==> src/rtl/cpu_types_pkg.sv <==
// Shared MIPS datapath types and the ID/EX payload carried by the pipeline latch.
package cpu_types_pkg;

   localparam int unsigned WORD_W  = 32;
   localparam int unsigned REG_W   = 5;
   localparam int unsigned ALUOP_W = 4;
   localparam int unsigned IMM_W   = 16;

   typedef logic [WORD_W-1:0] word_t;
   typedef logic [REG_W-1:0]  regbits_t;

   typedef enum logic [ALUOP_W-1:0] {
      ALU_SLL  = 4'b0000,
      ALU_SRL  = 4'b0001,
      ALU_ADD  = 4'b0010,
      ALU_SUB  = 4'b0011,
      ALU_AND  = 4'b0100,
      ALU_OR   = 4'b0101,
      ALU_XOR  = 4'b0110,
      ALU_NOR  = 4'b0111,
      ALU_SLT  = 4'b1010,
      ALU_SLTU = 4'b1011
   } aluop_t;

   typedef struct packed {
      word_t             pc4;
      word_t             rdat1;
      word_t             rdat2;
      logic [IMM_W-1:0]  imm;
      regbits_t          rs;
      regbits_t          rt;
      regbits_t          rd;
      regbits_t          shamt;
      logic [1:0]        tmpPC;
      logic [1:0]        RegDest;
      logic [1:0]        MemtoReg;
      aluop_t            ALUOP;
      logic              branch;
      logic              RegWEN;
      logic              ALUSrc;
      logic              ExtOp;
      logic              halt;
      logic              dmemREN;
      logic              dmemWEN;
   } id_ex_t;

endpackage

==> src/rtl/id_ex_latch_if.sv <==
// Decode-side inputs, execute-side outputs and hazard signals of the ID/EX latch.
interface id_ex_if;
   import cpu_types_pkg::*;

   logic        ihit;
   logic        mem_busy;
   logic        flush;

   word_t       id_pc4, id_rdat1, id_rdat2;
   logic [15:0] id_imm;
   regbits_t    id_rs, id_rt, id_rd, id_shamt;
   logic [1:0]  id_tmpPC, id_RegDest, id_MemtoReg;
   aluop_t      id_ALUOP;
   logic        id_branch, id_RegWEN, id_ALUSrc, id_ExtOp, id_halt, id_dmemREN, id_dmemWEN;

   word_t       ex_pc4, ex_rdat1, ex_rdat2;
   logic [15:0] ex_imm;
   regbits_t    ex_rs, ex_rt, ex_rd, ex_shamt;
   logic [1:0]  ex_tmpPC, ex_RegDest, ex_MemtoReg;
   aluop_t      ex_ALUOP;
   logic        ex_branch, ex_RegWEN, ex_ALUSrc, ex_ExtOp, ex_halt, ex_dmemREN, ex_dmemWEN;
   logic        ex_valid;
   regbits_t    ex_wsel;
   logic        stall;

   modport master (
      output ihit, mem_busy, flush,
      output id_pc4, id_rdat1, id_rdat2, id_imm, id_rs, id_rt, id_rd, id_shamt,
      output id_tmpPC, id_RegDest, id_MemtoReg, id_ALUOP,
      output id_branch, id_RegWEN, id_ALUSrc, id_ExtOp, id_halt, id_dmemREN, id_dmemWEN,
      input  ex_pc4, ex_rdat1, ex_rdat2, ex_imm, ex_rs, ex_rt, ex_rd, ex_shamt,
      input  ex_tmpPC, ex_RegDest, ex_MemtoReg, ex_ALUOP,
      input  ex_branch, ex_RegWEN, ex_ALUSrc, ex_ExtOp, ex_halt, ex_dmemREN, ex_dmemWEN,
      input  ex_valid, ex_wsel, stall
   );

   modport slave (
      input  ihit, mem_busy, flush,
      input  id_pc4, id_rdat1, id_rdat2, id_imm, id_rs, id_rt, id_rd, id_shamt,
      input  id_tmpPC, id_RegDest, id_MemtoReg, id_ALUOP,
      input  id_branch, id_RegWEN, id_ALUSrc, id_ExtOp, id_halt, id_dmemREN, id_dmemWEN,
      output ex_pc4, ex_rdat1, ex_rdat2, ex_imm, ex_rs, ex_rt, ex_rd, ex_shamt,
      output ex_tmpPC, ex_RegDest, ex_MemtoReg, ex_ALUOP,
      output ex_branch, ex_RegWEN, ex_ALUSrc, ex_ExtOp, ex_halt, ex_dmemREN, ex_dmemWEN,
      output ex_valid, ex_wsel, stall
   );

endinterface

==> src/rtl/id_ex_latch.sv <==
// ID/EX pipeline register with load-use stall detection, flush/stall bubbles
// and a sticky HALT that blocks every younger instruction until reset.
module id_ex_latch
   import cpu_types_pkg::*;
(
   input logic    CLK,
   input logic    RST,
   id_ex_if.slave bus
);

   id_ex_t   r_ex, w_ex_nxt, w_id;
   logic     r_valid, w_valid_nxt;
   regbits_t r_wsel, w_wsel_nxt, w_wsel_dec;
   logic     r_halted, w_halted_nxt;
   logic     w_uses_rs, w_uses_rt, w_stall;

   // Gather decode inputs into one payload
   always_comb begin
      w_id          = '0;
      w_id.pc4      = bus.id_pc4;
      w_id.rdat1    = bus.id_rdat1;
      w_id.rdat2    = bus.id_rdat2;
      w_id.imm      = bus.id_imm;
      w_id.rs       = bus.id_rs;
      w_id.rt       = bus.id_rt;
      w_id.rd       = bus.id_rd;
      w_id.shamt    = bus.id_shamt;
      w_id.tmpPC    = bus.id_tmpPC;
      w_id.RegDest  = bus.id_RegDest;
      w_id.MemtoReg = bus.id_MemtoReg;
      w_id.ALUOP    = bus.id_ALUOP;
      w_id.branch   = bus.id_branch;
      w_id.RegWEN   = bus.id_RegWEN;
      w_id.ALUSrc   = bus.id_ALUSrc;
      w_id.ExtOp    = bus.id_ExtOp;
      w_id.halt     = bus.id_halt;
      w_id.dmemREN  = bus.id_dmemREN;
      w_id.dmemWEN  = bus.id_dmemWEN;
   end

   // Destination select; the undefined RegDest encoding writes nowhere
   always_comb begin
      w_wsel_dec = '0;
      case (bus.id_RegDest)
         2'd0:    w_wsel_dec = bus.id_rd;
         2'd1:    w_wsel_dec = bus.id_rt;
         2'd2:    w_wsel_dec = REG_W'(31);
         default: w_wsel_dec = '0;
      endcase
   end

   // Load-use hazard against the load currently in EX
   assign w_uses_rs = (bus.id_tmpPC != 2'd2) && (bus.id_MemtoReg != 2'd2);
   assign w_uses_rt = !bus.id_ALUSrc || bus.id_dmemWEN;
   assign w_stall   = r_valid && r_ex.dmemREN && r_ex.RegWEN && (r_wsel != '0)
                    && ((w_uses_rs && (r_wsel == bus.id_rs)) ||
                        (w_uses_rt && (r_wsel == bus.id_rt)))
                    && !bus.flush && !r_halted;

   // Next state: hold on mem_busy, otherwise load only a fresh, unblocked instruction
   always_comb begin
      w_ex_nxt     = r_ex;
      w_valid_nxt  = r_valid;
      w_wsel_nxt   = r_wsel;
      w_halted_nxt = r_halted;
      if (!bus.mem_busy) begin
         w_ex_nxt    = '0;
         w_valid_nxt = 1'b0;
         w_wsel_nxt  = '0;
         if (!r_halted && !bus.flush && !w_stall && bus.ihit) begin
            w_ex_nxt     = w_id;
            w_valid_nxt  = 1'b1;
            w_wsel_nxt   = w_wsel_dec;
            w_halted_nxt = bus.id_halt;
         end
      end
   end

   always_ff @(posedge CLK or posedge RST) begin
      if (RST) begin
         r_ex     <= '0;
         r_valid  <= 1'b0;
         r_wsel   <= '0;
         r_halted <= 1'b0;
      end else begin
         r_ex     <= w_ex_nxt;
         r_valid  <= w_valid_nxt;
         r_wsel   <= w_wsel_nxt;
         r_halted <= w_halted_nxt;
      end
   end

   assign bus.ex_pc4      = r_ex.pc4;
   assign bus.ex_rdat1    = r_ex.rdat1;
   assign bus.ex_rdat2    = r_ex.rdat2;
   assign bus.ex_imm      = r_ex.imm;
   assign bus.ex_rs       = r_ex.rs;
   assign bus.ex_rt       = r_ex.rt;
   assign bus.ex_rd       = r_ex.rd;
   assign bus.ex_shamt    = r_ex.shamt;
   assign bus.ex_tmpPC    = r_ex.tmpPC;
   assign bus.ex_RegDest  = r_ex.RegDest;
   assign bus.ex_MemtoReg = r_ex.MemtoReg;
   assign bus.ex_ALUOP    = r_ex.ALUOP;
   assign bus.ex_branch   = r_ex.branch;
   assign bus.ex_RegWEN   = r_ex.RegWEN;
   assign bus.ex_ALUSrc   = r_ex.ALUSrc;
   assign bus.ex_ExtOp    = r_ex.ExtOp;
   assign bus.ex_halt     = r_ex.halt;
   assign bus.ex_dmemREN  = r_ex.dmemREN;
   assign bus.ex_dmemWEN  = r_ex.dmemWEN;
   assign bus.ex_valid    = r_valid;
   assign bus.ex_wsel     = r_wsel;
   assign bus.stall       = w_stall;

endmodule
==> src/flat_wrapper.sv <==
// flat-port wrapper written by rule: the top's interface ports become plain ports
module id_ex_latch_flat import cpu_types_pkg::*;
  (CLK, RST, bus_ihit, bus_mem_busy, bus_flush, bus_id_pc4, bus_id_rdat1, bus_id_rdat2, bus_id_imm, bus_id_rs, bus_id_rt, bus_id_rd, bus_id_shamt, bus_id_tmpPC, bus_id_RegDest, bus_id_MemtoReg, bus_id_ALUOP, bus_id_branch, bus_id_RegWEN, bus_id_ALUSrc, bus_id_ExtOp, bus_id_halt, bus_id_dmemREN, bus_id_dmemWEN, bus_ex_pc4, bus_ex_rdat1, bus_ex_rdat2, bus_ex_imm, bus_ex_rs, bus_ex_rt, bus_ex_rd, bus_ex_shamt, bus_ex_tmpPC, bus_ex_RegDest, bus_ex_MemtoReg, bus_ex_ALUOP, bus_ex_branch, bus_ex_RegWEN, bus_ex_ALUSrc, bus_ex_ExtOp, bus_ex_halt, bus_ex_dmemREN, bus_ex_dmemWEN, bus_ex_valid, bus_ex_wsel, bus_stall);
  id_ex_if bus_i ();
  input logic CLK;
  input logic RST;
  input wire logic [$bits(bus_i.ihit)-1:0] bus_ihit;
  input wire logic [$bits(bus_i.mem_busy)-1:0] bus_mem_busy;
  input wire logic [$bits(bus_i.flush)-1:0] bus_flush;
  input wire logic [$bits(bus_i.id_pc4)-1:0] bus_id_pc4;
  input wire logic [$bits(bus_i.id_rdat1)-1:0] bus_id_rdat1;
  input wire logic [$bits(bus_i.id_rdat2)-1:0] bus_id_rdat2;
  input wire logic [$bits(bus_i.id_imm)-1:0] bus_id_imm;
  input wire logic [$bits(bus_i.id_rs)-1:0] bus_id_rs;
  input wire logic [$bits(bus_i.id_rt)-1:0] bus_id_rt;
  input wire logic [$bits(bus_i.id_rd)-1:0] bus_id_rd;
  input wire logic [$bits(bus_i.id_shamt)-1:0] bus_id_shamt;
  input wire logic [$bits(bus_i.id_tmpPC)-1:0] bus_id_tmpPC;
  input wire logic [$bits(bus_i.id_RegDest)-1:0] bus_id_RegDest;
  input wire logic [$bits(bus_i.id_MemtoReg)-1:0] bus_id_MemtoReg;
  input wire logic [$bits(bus_i.id_ALUOP)-1:0] bus_id_ALUOP;
  input wire logic [$bits(bus_i.id_branch)-1:0] bus_id_branch;
  input wire logic [$bits(bus_i.id_RegWEN)-1:0] bus_id_RegWEN;
  input wire logic [$bits(bus_i.id_ALUSrc)-1:0] bus_id_ALUSrc;
  input wire logic [$bits(bus_i.id_ExtOp)-1:0] bus_id_ExtOp;
  input wire logic [$bits(bus_i.id_halt)-1:0] bus_id_halt;
  input wire logic [$bits(bus_i.id_dmemREN)-1:0] bus_id_dmemREN;
  input wire logic [$bits(bus_i.id_dmemWEN)-1:0] bus_id_dmemWEN;
  output wire logic [$bits(bus_i.ex_pc4)-1:0] bus_ex_pc4;
  output wire logic [$bits(bus_i.ex_rdat1)-1:0] bus_ex_rdat1;
  output wire logic [$bits(bus_i.ex_rdat2)-1:0] bus_ex_rdat2;
  output wire logic [$bits(bus_i.ex_imm)-1:0] bus_ex_imm;
  output wire logic [$bits(bus_i.ex_rs)-1:0] bus_ex_rs;
  output wire logic [$bits(bus_i.ex_rt)-1:0] bus_ex_rt;
  output wire logic [$bits(bus_i.ex_rd)-1:0] bus_ex_rd;
  output wire logic [$bits(bus_i.ex_shamt)-1:0] bus_ex_shamt;
  output wire logic [$bits(bus_i.ex_tmpPC)-1:0] bus_ex_tmpPC;
  output wire logic [$bits(bus_i.ex_RegDest)-1:0] bus_ex_RegDest;
  output wire logic [$bits(bus_i.ex_MemtoReg)-1:0] bus_ex_MemtoReg;
  output wire logic [$bits(bus_i.ex_ALUOP)-1:0] bus_ex_ALUOP;
  output wire logic [$bits(bus_i.ex_branch)-1:0] bus_ex_branch;
  output wire logic [$bits(bus_i.ex_RegWEN)-1:0] bus_ex_RegWEN;
  output wire logic [$bits(bus_i.ex_ALUSrc)-1:0] bus_ex_ALUSrc;
  output wire logic [$bits(bus_i.ex_ExtOp)-1:0] bus_ex_ExtOp;
  output wire logic [$bits(bus_i.ex_halt)-1:0] bus_ex_halt;
  output wire logic [$bits(bus_i.ex_dmemREN)-1:0] bus_ex_dmemREN;
  output wire logic [$bits(bus_i.ex_dmemWEN)-1:0] bus_ex_dmemWEN;
  output wire logic [$bits(bus_i.ex_valid)-1:0] bus_ex_valid;
  output wire logic [$bits(bus_i.ex_wsel)-1:0] bus_ex_wsel;
  output wire logic [$bits(bus_i.stall)-1:0] bus_stall;
  assign bus_i.ihit = bus_ihit;
  assign bus_i.mem_busy = bus_mem_busy;
  assign bus_i.flush = bus_flush;
  assign bus_i.id_pc4 = bus_id_pc4;
  assign bus_i.id_rdat1 = bus_id_rdat1;
  assign bus_i.id_rdat2 = bus_id_rdat2;
  assign bus_i.id_imm = bus_id_imm;
  assign bus_i.id_rs = bus_id_rs;
  assign bus_i.id_rt = bus_id_rt;
  assign bus_i.id_rd = bus_id_rd;
  assign bus_i.id_shamt = bus_id_shamt;
  assign bus_i.id_tmpPC = bus_id_tmpPC;
  assign bus_i.id_RegDest = bus_id_RegDest;
  assign bus_i.id_MemtoReg = bus_id_MemtoReg;
  assign bus_i.id_ALUOP = bus_id_ALUOP;
  assign bus_i.id_branch = bus_id_branch;
  assign bus_i.id_RegWEN = bus_id_RegWEN;
  assign bus_i.id_ALUSrc = bus_id_ALUSrc;
  assign bus_i.id_ExtOp = bus_id_ExtOp;
  assign bus_i.id_halt = bus_id_halt;
  assign bus_i.id_dmemREN = bus_id_dmemREN;
  assign bus_i.id_dmemWEN = bus_id_dmemWEN;
  assign bus_ex_pc4 = bus_i.ex_pc4;
  assign bus_ex_rdat1 = bus_i.ex_rdat1;
  assign bus_ex_rdat2 = bus_i.ex_rdat2;
  assign bus_ex_imm = bus_i.ex_imm;
  assign bus_ex_rs = bus_i.ex_rs;
  assign bus_ex_rt = bus_i.ex_rt;
  assign bus_ex_rd = bus_i.ex_rd;
  assign bus_ex_shamt = bus_i.ex_shamt;
  assign bus_ex_tmpPC = bus_i.ex_tmpPC;
  assign bus_ex_RegDest = bus_i.ex_RegDest;
  assign bus_ex_MemtoReg = bus_i.ex_MemtoReg;
  assign bus_ex_ALUOP = bus_i.ex_ALUOP;
  assign bus_ex_branch = bus_i.ex_branch;
  assign bus_ex_RegWEN = bus_i.ex_RegWEN;
  assign bus_ex_ALUSrc = bus_i.ex_ALUSrc;
  assign bus_ex_ExtOp = bus_i.ex_ExtOp;
  assign bus_ex_halt = bus_i.ex_halt;
  assign bus_ex_dmemREN = bus_i.ex_dmemREN;
  assign bus_ex_dmemWEN = bus_i.ex_dmemWEN;
  assign bus_ex_valid = bus_i.ex_valid;
  assign bus_ex_wsel = bus_i.ex_wsel;
  assign bus_stall = bus_i.stall;
  id_ex_latch u_core (.CLK(CLK), .RST(RST), .bus(bus_i));
endmodule
==> config.mk <==
export PLATFORM = ihp-sg13g2
export DESIGN_NAME = id_ex_latch_flat
export DESIGN_NICKNAME = d
export VERILOG_FILES = /design/src/rtl/cpu_types_pkg.sv /design/src/rtl/id_ex_latch_if.sv /design/src/rtl/id_ex_latch.sv /design/src/flat_wrapper.sv
export SDC_FILE = /design/constraint.sdc
export NUM_CORES = 1
export LEC_CHECK = 0
export BUFFER_PORTS_ARGS = -buffer_cell sg13g2_buf_2
export CAP_MARGIN = 20
export CORE_UTILIZATION = 50
export CTS_CLUSTER_DIAMETER = 60
export DETAILED_ROUTE_END_ITERATION = 8
export GPL_TIMING_DRIVEN = 0
export MAX_ROUTING_LAYER = Metal4
export PLACE_DENSITY = 0.86
export SLEW_MARGIN = 15
export SYNTH_ARGS = -nofsm -noshare
export SYNTH_HDL_FRONTEND = slang
export SYNTH_SLANG_ARGS = --single-unit
export TNS_END_PERCENT = 1
==> constraint.sdc <==
create_clock -name CLK -period 4.1 [get_ports CLK]
set_clock_uncertainty 0.2 [all_clocks]
set_input_delay 0.205 -clock CLK [delete_from_list [all_inputs] [get_ports CLK]]
set_output_delay 0.205 -clock CLK [all_outputs]
set_load 0.02 [all_outputs]
==> results.md, run 1 <==
- First-pass GRT wire length: 67,100 um
- DRC violations left: 0
- Slowest stage delay, CP: 560 ps
- Setup TNS: 0 ps
- WS Path Type: in -> reg
- Skew-Pair Late Insertion Delay: 370 ps
- Register area share after synthesis: 60.1%
- Crit path DAT: 2640 ps
- Compound-Gate Fraction of Synth Area: 11.7%
- Largest net degree at the start of global routing: 17
- Setup Buffers After CTS: 0
- Setup crit start kind: primary input
- Worst EP required: 4130 ps
- H-tree lvl count: 5
- Ports: 310
- Critical Path, Cell by Cell: dlygate4sd3_1 -> buf_2 -> xor2_1 -> a221oi_1 -> a22oi_1 -> nor4_2 -> buf_8 -> buf_16 -> buf_1 -> buf_16 -> buf_1 -> o21ai_1
- Die W: 195 um
- TritonCTS clock tree: built
- Total Wirelength: 46,000 um
- Yosys warnings: 1
- Pwr Density: 198 nW/um2
- PnR worst setup slack: 1490 ps
- Max-fanout violation count: 1
- Starting Density: 51.7%
- DP Wirelength: 28,000 um
- Slowest-stage cell, CP: buf_1
- CTS Sinks: 156
- # Taps: 0
- Vias in the first global route: 8,065
- Final worst path period share: 63.6%
- Grt ovf: 0
- Synthesized net count: 874
- CTS buffer count: 49
- Post-synthesis mux area share: 0%
- Tmin final: 2610 ps
- Simple-gate area share of the yosys netlist: 19.2%
- Final nets: 1,461
- Setup crit start: bus_id_rs[2]
- Main combinational cell family by area after synthesis: simple AND/OR/NAND/NOR gates
- Xor and xnor area share after synthesis: 1.14%
- Status: complete, but fails checks
- Filler cells: 784
- RSZ-0062 raised after global routing: false
- Initial antenna violation count: 0
- GRT Overall Usage: 21.8%
- Port buffer count: 306
- Syn_area_per_cell: 17.7 um2
- Final slew viol count: 0
- Max-cap violations: 0
- Pre-CTS WS: 1510 ps
- Main area contributors after synthesis: dfrbpq_1 60%, nand2_1 18%, o21ai_1 11%
- Routed len/inst: 35.1 um
- Syn-to-layout area delta: 57.7%
- # diodes: 0
- Fraction of layout cells with a size suffix above 1: 30.0%
- Crit-path max FO: 8
- Setup violators final: 0
- Detailed Route Iter0 Violations: 662
- Setup crit end kind: register
- Hold_buf cts: 151
- Hold crit path type: in -> reg
- Number of distinct library cells after synthesis: 20
- Max VDD drop: 4050 uV
- Post-synthesis cell count: 720
- Metal2 wire length: 23,100 um
- Max clock buf depth: 3
- Row count: 41
- FMAX: 0.383 GHz
- Vias per inst: 6.28
- Synthesized cell area: 12,700 um2
- Synth top area share: 60.1%
- CTS clk-pin slew, worst paths: 30 ps
- Failing checks: max-fanout violations
- DR vias: 8,226
- Metal3 WL post-DR: 18,600 um
- Drt first pass iters: 5
- Util after Layout: 81.5%
- Final Hold Viols: 0
- Worst Min Path Start: bus_ihit
- Die Ht: 195 um
- LEAKAGE: 519 nW
- Cts repair resizes: 0
- Worst r2r src: u_core.bus.ex_wsel[2]$_DFFE_PP0N_
- Metal4 WL: 4280 um
- Gpl congestion: 0.757
- Largest area contributor in the netlist: dfrbpq_1
- Worst Max-Slew Pin Slew: 734 ps
- CTS root buf: buf_8
- Die ar.: 37,800 um2
- Antenna-violating nets left: 0
- Slew HR: 70.7%
- Yosys reg bits: 156
- Core area: 24,600 um2
-- kinds of logic after synthesis --
logic type                after synthesis
and+or+nand+nor                       328
AOI/OAI and AO/OA                     164
DFF                                   156
buffers and inverters                  62
xor gates and xnor gates               10
-- metal layers --
metal	vias to the layer above	part of all wire (%)	track usage, %
Metal4	0	9.3	1.73
Metal3	592	40	22.3
Metal5	-	0	-
Metal1	3647	-	-
Metal2	3987	50	41.3
-- flip-flops by register name, indices dropped and copies added, names as in the netlist, 2 cells and up --
signal / cells
u_core.bus.ex_tmpPC: 2
u_core.bus.ex_rt: 5
u_core.bus.ex_rd: 5
u_core.bus.ex_shamt: 5
u_core.bus.ex_wsel: 5
u_core.bus.ex_rdat1: 32
u_core.bus.ex_rs: 5
u_core.bus.ex_rdat2: 32
u_core.bus.ex_MemtoReg: 2
u_core.bus.ex_imm: 16
u_core.bus.ex_ALUOP: 4
u_core.bus.ex_pc4: 32
u_core.bus.ex_RegDest: 2
-- synth_stat cells, drive strengths merged --
cell / number
a21oi: 1
a221oi: 1
a22oi: 1
buf: 55
dfrbpq: 156
inv: 7
nand2: 314
nand3: 1
nor2: 5
nor2b: 2
nor3: 1
nor4: 4
o21ai: 161
or2: 1
xor2: 10
-- per-stage QoR --
stage | total power, mW | instances | area [um2] | hold slack (ps)
2_1_floorplan | 2.12 | 720 | 12700 | 57.5
3_3_place_gp | 2.19 | 1026 | 15500 | 68.8
3_5_place_dp | 2.18 | 1105 | 16100 | 79.6
4_1_cts | 3.94 | 1309 | 20100 | 25.7
5_1_grt | 4.06 | 1309 | 20100 | 78.7
6_report | 3.98 | 1309 | 20100 | 75.1
-- power breakdown --
| part | switching (mW) | internal (mW) | total, mW |
|---|---|---|---|
| Sequential | 0.000000000000000177 | 2.06 | 2.06 |
| Combinational | 0.0836 | 0.124 | 0.208 |
| Clock | 0.556 | 1.16 | 1.72 |
| Total | 0.640 | 3.34 | 3.98 |
-- placed cells by master (no fill, tap or decap), drive strengths merged --
cell / Yosys / routed
nand3: 1 / 1
a221oi: 1 / 1
dlygate4sd3: 0 / 151
a22oi: 1 / 1
nor3: 1 / 1
nor4: 4 / 4
buf: 55 / 489
dfrbpq: 156 / 156
a21oi: 1 / 1
inv: 7 / 11
nor2: 5 / 5
or2: 1 / 1
o21ai: 161 / 161
nand2: 314 / 314
xor2: 10 / 10
nor2b: 2 / 2
-- critical path: cells and delay by family --
family	cells	cell delay, ps
buf+inv	7	1650
compound gates	3	480
simple gates	1	200
xor+xnor	1	120
-- final timing paths --
check,endpoint,slack [ps],cells past startpoint
setup / recovery,u_core.bus.ex_rdat2[17]$_DFFE_PP0N_,1490,12
hold / removal,u_core.bus.ex_pc4[10]$_DFFE_PP0N_,80,7
setup reg to reg,u_core.bus.ex_rdat2[17]$_DFFE_PP0N_,1510,10
hold reg to reg,u_core.bus.ex_pc4[29]$_DFFE_PP0N_,90,2
max in group asynchronous,u_core.bus.ex_shamt[1]$_DFFE_PP0N_,2820,6
min in group asynchronous,u_core.bus.ex_pc4[0]$_DFFE_PP0N_,220,4
-- area by class of cell --
class / count / area, um2 / share of cell area [%]
Sequential cell: 156 / 7640 / 38.1
Timing Repair Buffer: 536 / 5820 / 29.0
Multi-Input combinational cell: 502 / 4080 / 20.3
Clock buffer: 49 / 1500 / 7.50
Buffer: 55 / 967 / 4.82
Inverter: 7 / 38.1 / 0.190
Clock inverter: 4 / 21.8 / 0.109
(Power assumes the default switching activity.)
==> inputs of run 2 (changes only) <==
--- a/config.mk
+++ b/config.mk
@@ -5,14 +5,15 @@
 export SDC_FILE = /design/constraint.sdc
 export NUM_CORES = 1
 export LEC_CHECK = 0
+export ABC_AREA = 1
 export BUFFER_PORTS_ARGS = -buffer_cell sg13g2_buf_2
 export CAP_MARGIN = 20
-export CORE_UTILIZATION = 50
+export CORE_UTILIZATION = 44
 export CTS_CLUSTER_DIAMETER = 60
 export DETAILED_ROUTE_END_ITERATION = 8
 export GPL_TIMING_DRIVEN = 0
 export MAX_ROUTING_LAYER = Metal4
-export PLACE_DENSITY = 0.86
+export PLACE_DENSITY = 0.8
 export SLEW_MARGIN = 15
 export SYNTH_ARGS = -nofsm -noshare
 export SYNTH_HDL_FRONTEND = slang
==> constraint.sdc (replaced) <==
create_clock -name CLK -period 2.2 [get_ports CLK]
set_clock_uncertainty 0.2 [all_clocks]
set_input_delay 0.11 -clock CLK [delete_from_list [all_inputs] [get_ports CLK]]
set_output_delay 0.11 -clock CLK [all_outputs]
set_load 0.02 [all_outputs]
==> results.md, run 2 <==
- Ports: 310
- RSZ-0062 raised after global routing: false
- Setup crit end kind: output port
- Synthesized net count: 885
- Hold_buf cts: 157
- Skew-Pair Late Insertion Delay: 370 ps
- Syn_area_per_cell: 16.9 um2
- First-pass GRT wire length: 64,700 um
- Drt first pass iters: 5
- Synthesized cell area: 12,300 um2
- Worst Max-Slew Pin Slew: 286 ps
- Top-count cell post-synth: nand2_1
- Slew HR: 88.6%
- GRT Overall Usage: 19.5%
- Core area: 27,200 um2
- Max VDD drop: 12,300 uV
- DP Wirelength: 28,000 um
- Final slew viol count: 0
- Routed len/inst: 33.1 um
- Vias per inst: 6.05
- Gpl congestion: 0.749
- H-tree lvl count: 5
- Max-cap violations: 0
- Yosys warnings: 1
- Setup crit start kind: register
- Register area: 7640 um2
- Yosys reg bits: 156
- Largest net degree at the start of global routing: 17
- DRC violations left: 0
- Crit path DAT: 1630 ps
- Most instantiated cells after synthesis: 322 x nand2_1, 156 x dfrbpq_1, 154 x nand3_1, 19 x buf_1, 18 x buf_2
- Antenna-violating nets left: 0
- Port buffer count: 308
- Main area contributors after synthesis: dfrbpq_1 62%, nand2_1 19%, nand3_1 11%
- Failing checks: max-fanout violations
- Largest area contributor in the netlist: dfrbpq_1
- Top FF cell, synth: dfrbpq_1
- # diodes: 0
- Util after Layout: 72.9%
- LEAKAGE: 659 nW
- Setup violators final: 0
- Syn-to-layout area delta: 60.5%
- # Taps: 0
- Detailed Route Iter0 Violations: 687
- Most frequent cells in the layout: 326 x buf_2, 322 x nand2_1, 157 x dlygate4sd3_1
- Grt ovf: 0
- Final nets: 1,480
- CTS clk-pin slew, worst paths: 30 ps
- TritonCTS clock tree: built
- Max clock buf depth: 3
- Flop-to-flop setup slack: 290 ps
- Crit-path max FO: 8
- Worst EP required: 1890 ps
- Setup Buffers After CTS: 0
- Die Ht: 202 um
- Hold crit path type: in -> reg
- Die W: 202 um
- CTS buffer count: 49
- Number of distinct library cells after synthesis: 18
- Final worst path period share: 88.4%
- CTS root buf: buf_8
- Synth top area share: 62.0%
- DR vias: 8,028
- Vias in the first global route: 7,996
- FMAX: 0.514 GHz
- Row count: 43
- Non-filler cells, final: 1,328
- Commonest non-fill, non-tap cell in the layout: buf_2
- Fraction of layout cells with a size suffix above 1: 29.6%
- Register area share after synthesis: 62.0%
- Die ar.: 41,000 um2
- Initial antenna violation count: 0
- Pwr Density: 373 nW/um2
- CTS Sinks: 156
- WS Path Type: reg -> out
- Tmin final: 1940 ps
- Final Hold Viols: 0
- Area occupied by multi-input gates: 4080 um2
- Status: complete, but fails checks
- Starting Density: 45.4%
- Total Wirelength: 44,000 um
- Max-fanout violation count: 1
- Filler cells: 1,102
- Cts repair resizes: 0
- Post-synthesis cell count: 731
- Placed cells: 1,118
run 2: changes by cell type in the layout (fill, tap and decap cells not counted), sizes merged, moves of 4 or more:
| cell | previous run | this run |
|---|---|---|
| a22oi | 1 | 5 |
| dlygate4sd3 | 151 | 157 |
| inv | 11 | 17 |
| nand2 | 314 | 323 |
| nand3 | 1 | 154 |
| nor2 | 5 | 9 |
| nor4 | 4 | 0 |
| o21ai | 161 | 1 |
| xnor2 | 0 | 7 |
| xor2 | 10 | 2 |
run 2: metrics by stage:
stage,hold WS [ps],cell area (um2),power [mW],TNS [ps],setup WS (ps)
after CTS,29.3,19800,7.35,0,222
after global placement,76.4,15100,4.06,-35290,-280
after floorplan,11.1,12300,3.94,0,328
after global routing,45.5,19800,7.53,0,98.8
after detailed placement,78.5,15700,4.07,0,289
final,41.3,19800,7.38,0,256
run 2: worst paths after layout:
kind / start / to / cells after the start
max: u_core.bus.ex_wsel[2]$_DFFE_PP0N_ / bus_stall / 11
min in group asynchronous: RST / u_core.bus.ex_pc4[19]$_DFFE_PP0N_ / 4
max reg2reg: u_core.bus.ex_wsel[2]$_DFFE_PP0N_ / u_core.bus.ex_rdat2[14]$_DFFE_PP0N_ / 12
min: bus_ihit / u_core.bus.ex_pc4[8]$_DFFE_PP0N_ / 7
min reg2reg: u_core.r_halted$_DFFE_PP0P_ / u_core.r_halted$_DFFE_PP0P_ / 2
max in group asynchronous: RST / u_core.bus.ex_pc4[22]$_DFFE_PP0N_ / 6
run 2: where the power goes:
part / switching, mW / internal, mW
clock: 0.996 / 2.16
combinational: 0.155 / 0.235
sequential: 0.000000000000000349 / 3.84
run 2: cells by family after synthesis:
kind of cell,count (synthesis),share of synthesized area [%]
compound gates,7,0.587
xor+xnor,9,1.06
simple gates,493,31.5
flops,156,62.0
buf+inv,66,4.90
run 2: layout make-up:
class | instances | area share, %
timing repair buffer | 544 | 30.0
inverter | 13 | 0.367
multi-input combinational | 509 | 20.6
buffer | 53 | 2.70
sequential | 156 | 38.6
clock inverter | 4 | 0.110
clock buffer | 49 | 7.60
run 2: critical path: stages, from the launching register on:
cell and delay (ps):
dfrbpq_1 260, xnor2_1 150, nand2_1 70, nor2_1 60, nand2_1 50, nand2_1 40
nand2_2 80, buf_4 100, buf_1 170, buf_4 120, inv_1 50, buf_2 100
run 2: layer usage:
layer | global-route usage, % | part of all wire (%) | wire [um] | vias to the layer above
Metal5 | - | 0 | 0 | -
Metal4 | 1.18 | 7.7 | 3380 | 0
Metal3 | 19.6 | 40 | 17700 | 466
Metal2 | 37.7 | 52 | 23000 | 3872
Metal1 | - | - | - | 3690
